`src/rtl/fft8_pkg.sv`:
```
// Shared types and helpers for the 8-point FFT frame controller.
package fft8_pkg;

  localparam int N_PTS  = 8;
  localparam int LOG2_N = 3;

  typedef enum logic [1:0] {
    ST_LOAD,
    ST_WAIT,
    ST_UNLOAD
  } state_t;

  function automatic logic [LOG2_N-1:0] bitrev3(input logic [LOG2_N-1:0] i);
    return {i[0], i[1], i[2]};
  endfunction

  // LSB position of lane n in a packed N_PTS*dw bus; lane 0 sits at bit 0.
  function automatic int lane_lo(input int n, input int dw);
    return n * dw;
  endfunction

endpackage

```
`src/rtl/fft8_result_buf.sv`:
```
// Eight-entry complex capture register with an indexed read port.
module fft8_result_buf
  import fft8_pkg::*;
#(
  parameter int DW = 32
) (
  input  logic                  clk,
  input  logic                  rst,
  input  logic                  cap,
  input  logic [N_PTS*DW-1:0]   re_bus,
  input  logic [N_PTS*DW-1:0]   im_bus,
  input  logic [LOG2_N-1:0]     rd_idx,
  output logic [DW-1:0]         rd_re,
  output logic [DW-1:0]         rd_im
);

  logic [DW-1:0] re_q [N_PTS];
  logic [DW-1:0] im_q [N_PTS];

  always_ff @(posedge clk or posedge rst) begin
    if (rst) begin
      for (int k = 0; k < N_PTS; k++) begin
        re_q[k] <= '0;
        im_q[k] <= '0;
      end
    end else if (cap) begin
      for (int k = 0; k < N_PTS; k++) begin
        re_q[k] <= re_bus[lane_lo(k, DW) +: DW];
        im_q[k] <= im_bus[lane_lo(k, DW) +: DW];
      end
    end
  end

  assign rd_re = re_q[rd_idx];
  assign rd_im = im_q[rd_idx];

endmodule

```
`src/rtl/fft8_frame_ctrl.sv`:
```
// Frame sequencer for the 8-point FFT core: load 8 samples, wait CORE_LAT, stream 8 bins.
// Optional BITREV_ORDER_EN presents bins in bit-reversed order.
module fft8_frame_ctrl
  import fft8_pkg::*;
#(
  parameter int DW       = 32,
  parameter int CORE_LAT = 1
) (
  input  logic              clk,
  input  logic              rst,
  input  logic              flush,
  input  logic              in_valid,
  output logic              in_ready,
  input  logic [DW-1:0]     in_data,
  output logic [8*DW-1:0]   core_x,
  input  logic [8*DW-1:0]   core_re,
  input  logic [8*DW-1:0]   core_im,
  output logic              out_valid,
  input  logic              out_ready,
  output logic [DW-1:0]     out_re,
  output logic [DW-1:0]     out_im,
  output logic [2:0]        out_idx,
  output logic              out_last,
  output logic              busy,
  output logic [15:0]       frame_cnt
);

  // Handshakes: a sample moves on in_valid & in_ready, a bin on out_valid & out_ready,
  // both at the rising edge; flush overrides both so nothing is consumed that cycle.

  state_t              state_q, state_d;
  logic [LOG2_N-1:0]   cnt_q;
  logic [LOG2_N-1:0]   beat_q;
  logic [3:0]          wcnt_q;
  logic [15:0]         frame_cnt_q;
  logic [8*DW-1:0]     core_x_q;
  logic [LOG2_N-1:0]   bin_idx;

  logic accept, last_sample, capture, xfer, last_beat;

  assign in_ready    = (state_q == ST_LOAD);
  assign out_valid   = (state_q == ST_UNLOAD);
  assign accept      = in_ready & in_valid & ~flush;
  assign last_sample = accept & (cnt_q == 3'd7);
  assign capture     = (state_q == ST_WAIT) & (wcnt_q == 4'd0) & ~flush;
  assign xfer        = out_valid & out_ready & ~flush;
  assign last_beat   = (beat_q == 3'd7);

`ifdef BITREV_ORDER_EN
  assign bin_idx = bitrev3(beat_q);
`else
  assign bin_idx = beat_q;
`endif

  always_comb begin
    state_d = state_q;
    if (flush) begin
      state_d = ST_LOAD;
    end else begin
      case (state_q)
        ST_LOAD:   if (last_sample)        state_d = ST_WAIT;
        ST_WAIT:   if (wcnt_q == 4'd0)     state_d = ST_UNLOAD;
        ST_UNLOAD: if (xfer && last_beat)  state_d = ST_LOAD;
        default:                           state_d = ST_LOAD;
      endcase
    end
  end

  always_ff @(posedge clk or posedge rst) begin
    if (rst) begin
      state_q     <= ST_LOAD;
      cnt_q       <= '0;
      beat_q      <= '0;
      wcnt_q      <= '0;
      frame_cnt_q <= '0;
      core_x_q    <= '0;
    end else begin
      state_q <= state_d;
      if (flush) begin
        cnt_q  <= '0;
        beat_q <= '0;
      end else begin
        if (accept) begin
          core_x_q[lane_lo(int'(cnt_q), DW) +: DW] <= in_data;
          cnt_q <= cnt_q + 3'd1;
        end
        if (last_sample) begin
          wcnt_q <= 4'(CORE_LAT);
        end else if (state_q == ST_WAIT && wcnt_q != 4'd0) begin
          wcnt_q <= wcnt_q - 4'd1;
        end
        if (xfer) begin
          beat_q <= beat_q + 3'd1;
          if (last_beat) frame_cnt_q <= frame_cnt_q + 16'd1;
        end
      end
    end
  end

  fft8_result_buf #(.DW(DW)) u_buf (
    .clk    (clk),
    .rst    (rst),
    .cap    (capture),
    .re_bus (core_re),
    .im_bus (core_im),
    .rd_idx (bin_idx),
    .rd_re  (out_re),
    .rd_im  (out_im)
  );

  assign core_x    = core_x_q;
  assign out_idx   = bin_idx;
  assign out_last  = out_valid & last_beat;
  assign busy      = (state_q != ST_LOAD) | (cnt_q != '0);
  assign frame_cnt = frame_cnt_q;

endmodule
```
`config.mk`:
```
export PLATFORM = asap7
export DESIGN_NAME = fft8_frame_ctrl
export DESIGN_NICKNAME = d
export VERILOG_FILES = /design/src/rtl/fft8_pkg.sv /design/src/rtl/fft8_result_buf.sv /design/src/rtl/fft8_frame_ctrl.sv
export SDC_FILE = /design/constraint.sdc
export NUM_CORES = 2
export LEC_CHECK = 0
export ABC_AREA = 1
export BUFFER_PORTS_ARGS = -buffer_cell BUFx2_ASAP7_75t_R
export CORE_MARGIN = 1.2
export CORE_UTILIZATION = 60
export CORNER = BC
export CTS_CLUSTER_SIZE = 8
export DETAILED_ROUTE_END_ITERATION = 10
export PLACE_DENSITY_LB_ADDON = 0.05
export REMOVE_ABC_BUFFERS = 1
export SYNTH_ARGS = -nofsm -noshare
export SYNTH_HDL_FRONTEND = slang
export SYNTH_SLANG_ARGS = --single-unit
```
`constraint.sdc`:
```
# times in ps, capacitances in fF
create_clock -name clk -period 3340 [get_ports clk]
set_input_delay 167 -clock clk [delete_from_list [all_inputs] [get_ports clk]]
set_output_delay 167 -clock clk [all_outputs]
set_load 2 [all_outputs]
```
==> impl_metrics.ini <==
[synth]
synth_area_leaders = DFFASRHQNx1 (54%), AO21x1 (18%), NOR2x1 (11%), AO21x2 (4.6%), INVx1 (2.5%)
avgSynthCellArea_um2 = 0.1485
synth.distinct_cells = 32
synth.ff_latch_count = 796
netlist.area_leader.share_pct = 54.35
syn-cell-area_um2 = 555.2
yosysTopAreaCell = DFFASRHQNx1
yosysWarnings = 1
synth_cells = 3739
synth-async-reset-ratio_pct = 100.0
synthFlopType = DFFASRHQNx1
yosysSeqAreaShare_pct = 54.35

[detailed_routing]
wirelength_um = 14770
vias = 40794
via_per_inst = 7.303
wl_per_cell_um = 2.644
antenna_left = 0
wl_m4_um = 2839
m3_length_um = 6549
drtPass1Iterations = 4
drt-m2-wl_um = 4330
first_iter_violations = 1296
post-route-drc-count = 0

[floorplanning]
initial_core_util_pct = 60.50
dieArea_um2 = 1077
fp.dieH_um = 32.82
die_w_um = 32.82
core_um2 = 917.7
row_count = 112
io_pins = 892

[timing]
fin_worst_skew_ps = 9.836
setup_viol = 0
setup_tns_ps = 0
rsz0062_at_grt = false
slew_headroom_pct = -24.69
fin_crit_ps = 800.4
hold_slack_ps = 39.77
slew_violations = 164
period_share_pct = 23.96
tightest_slew_ps = 399.0
fmax_mhz = 1249
finalHoldViolCount = 0

[grt]
grt_usage_pct = 16.06
overflow = 0
grt_max_degree = 146
grt_pass1_wl_um = 21610
first_global_vias = 36799

[worst_hold_path]
hold_start = frame_cnt[6]
hold_path_class = flop to flop
holdPathStages = 1
worstHoldEndpoint = frame_cnt[6]

[pwr]
peakVddDrop_uv = 736.5
p_switching_mw = 0.2310
seqPwrFrac_pct = 37.7
power-per-cell-area_nw_per_um2 = 1345
p_leak_nw = 398.4
clkPwrFrac_pct = 49.7
p_comb_share_pct = 12.5
intPower_mw = 0.6771
switching_share_pct = 25.42

[clock_network]
cts_made_buffers = 109
htree_num_levels = 3
cts_setup_buffers = 0
ctsHoldBuffers = 0
cts_tree = done
clock_latency_ps = 84
root_buffer = BUFx8
clock-sinks = 796
cts-resized-gates = 0
clk_path_buf_depth = 3
clk_pin_slew_ps = 8

[setup_path]
reg2reg_depth = 8
startpoint = out_idx[0]
endpoint_kind = output pin
path_max_fanout = 145
cp-start-kind = flop
r2r-end = frame_cnt[9]
reg2reg_slack_ps = 2723
worst_r2r_startpoint = out_idx[0]
cp_data_required_time_ps = 3173
path_class = flop to output pin
crit_arrival_ps = 633

[placement]
gp_congestion = 0.5942
dp_hpwl_um = 10330
port_buffers = 891

[cells_and_area]
drive_gt1_share_pct = 25.43
nets = 5849
syn2layout_area_growth_pct = 21.70
diodes = 0
post-route-util_pct = 73.63

[run]
max_cap_viol_count = 0

[run_status]
violations = slew limit
status = finished, violations left
==> sequential cells by signal, indices dropped and copies added (netlist names) <==
signal,flops
core_x,256
state_q,2
out_idx,3
frame_cnt,16
u_buf.re_q,256
wcnt_q,4
u_buf.im_q,256
cnt_q,3
==> area by class of cell <==
type	instances	area, um2
Multi-Input combinational cell	2352	212.8
Clock inverter	5	1.123
Fill cell	4845	242.0
Tap cell	281	8.194
Clock buffer	111	34.29
Timing Repair Buffer	921	68.34
Sequential cell	796	301.7
Tie cell	796	34.82
Inverter	324	14.38
==> metrics by stage <==
step / total power, mW / cell area [um2] / setup slack (ps) / cells
2_1_floorplan: 0.4458 / 563.4 / 510.9 / 4268
3_5_place_dp: 0.4602 / 640.3 / 2691 / 5470
5_1_grt: 0.9277 / 675.7 / 2610 / 5586
3_3_place_gp: 0.4593 / 640.3 / 2696 / 5470
6_report: 0.9085 / 675.7 / 2540 / 5586
4_1_cts: 0.9077 / 675.7 / 2698 / 5586
==> metal layers <==
layer	global-route usage, %	vias up
M4	8.989	751
M1	-	14415
M2	35.58	21862
M7	0	-
M6	0	2
M3	29.40	3748
M5	6.495	16
==> power by group through the flow <==
stage	logic [mW]	clock network, mW	registers, mW
2_1_floorplan	0.0645	0	0.381
3_3_place_gp	0.112	0	0.347
3_5_place_dp	0.113	0	0.347
4_1_cts	0.113	0.452	0.342
5_1_grt	0.119	0.466	0.343
6_report	0.114	0.452	0.343
==> cells in the final DEF (no fill, tap or decap), drive strengths merged <==
master     count
AO21        1384
NAND3          4
AOI21          5
TIEHI        796
INV          327
OA21           1
AND2          32
DFFASRHQN    796
AOI211         1
OAI21         36
OR3            3
NAND2        116
BUF         1032
CKINVDC        2
XOR2          12
OR4            1
NOR3           2
AO32           1
AND3          20
OR2            1
NOR2         733
==> Yosys cell counts (all sizes together) (2+ instances only) <==
master,n
AND2,32
AND3,20
AO21,1384
AOI21,5
BUF,266
DFFASRHQN,796
INV,324
NAND2,116
NAND3,4
NOR2,733
NOR3,2
OAI21,36
OR3,3
XOR2,12
==> worst max-delay path, cell delays in order, from the launching register on <==
cell	delay, ps
DFFASRHQNx1	41
BUFx6f	21
INVx5	129
BUFx6f	59
AO21x1	43
AO21x1	16
AO21x1	18
NAND2x1	11
BUFx2	16
==> worst max path at each step <==
stage               slack, ps  cells past startpoint               to
finish                   2540                      8       out_im[14]
global route             2610                      8       out_im[26]
CTS                      2698                      8       out_re[14]
detailed placement       2691                      8  u_buf.re_q[249]
global placement         2696                      8  u_buf.re_q[249]
floorplan                 511                      4    u_buf.im_q[0]
==> cell families after synthesis <==
logic type,Yosys count,synth area share (%)
xor+xnor,12,0.3466
buf+inv,590,7.363
compound gates,1428,23.39
flops,796,54.35
simple gates,912,14.54
other cells,1,0.007878
No activity file was read; power rests on OpenSTA's default activity.
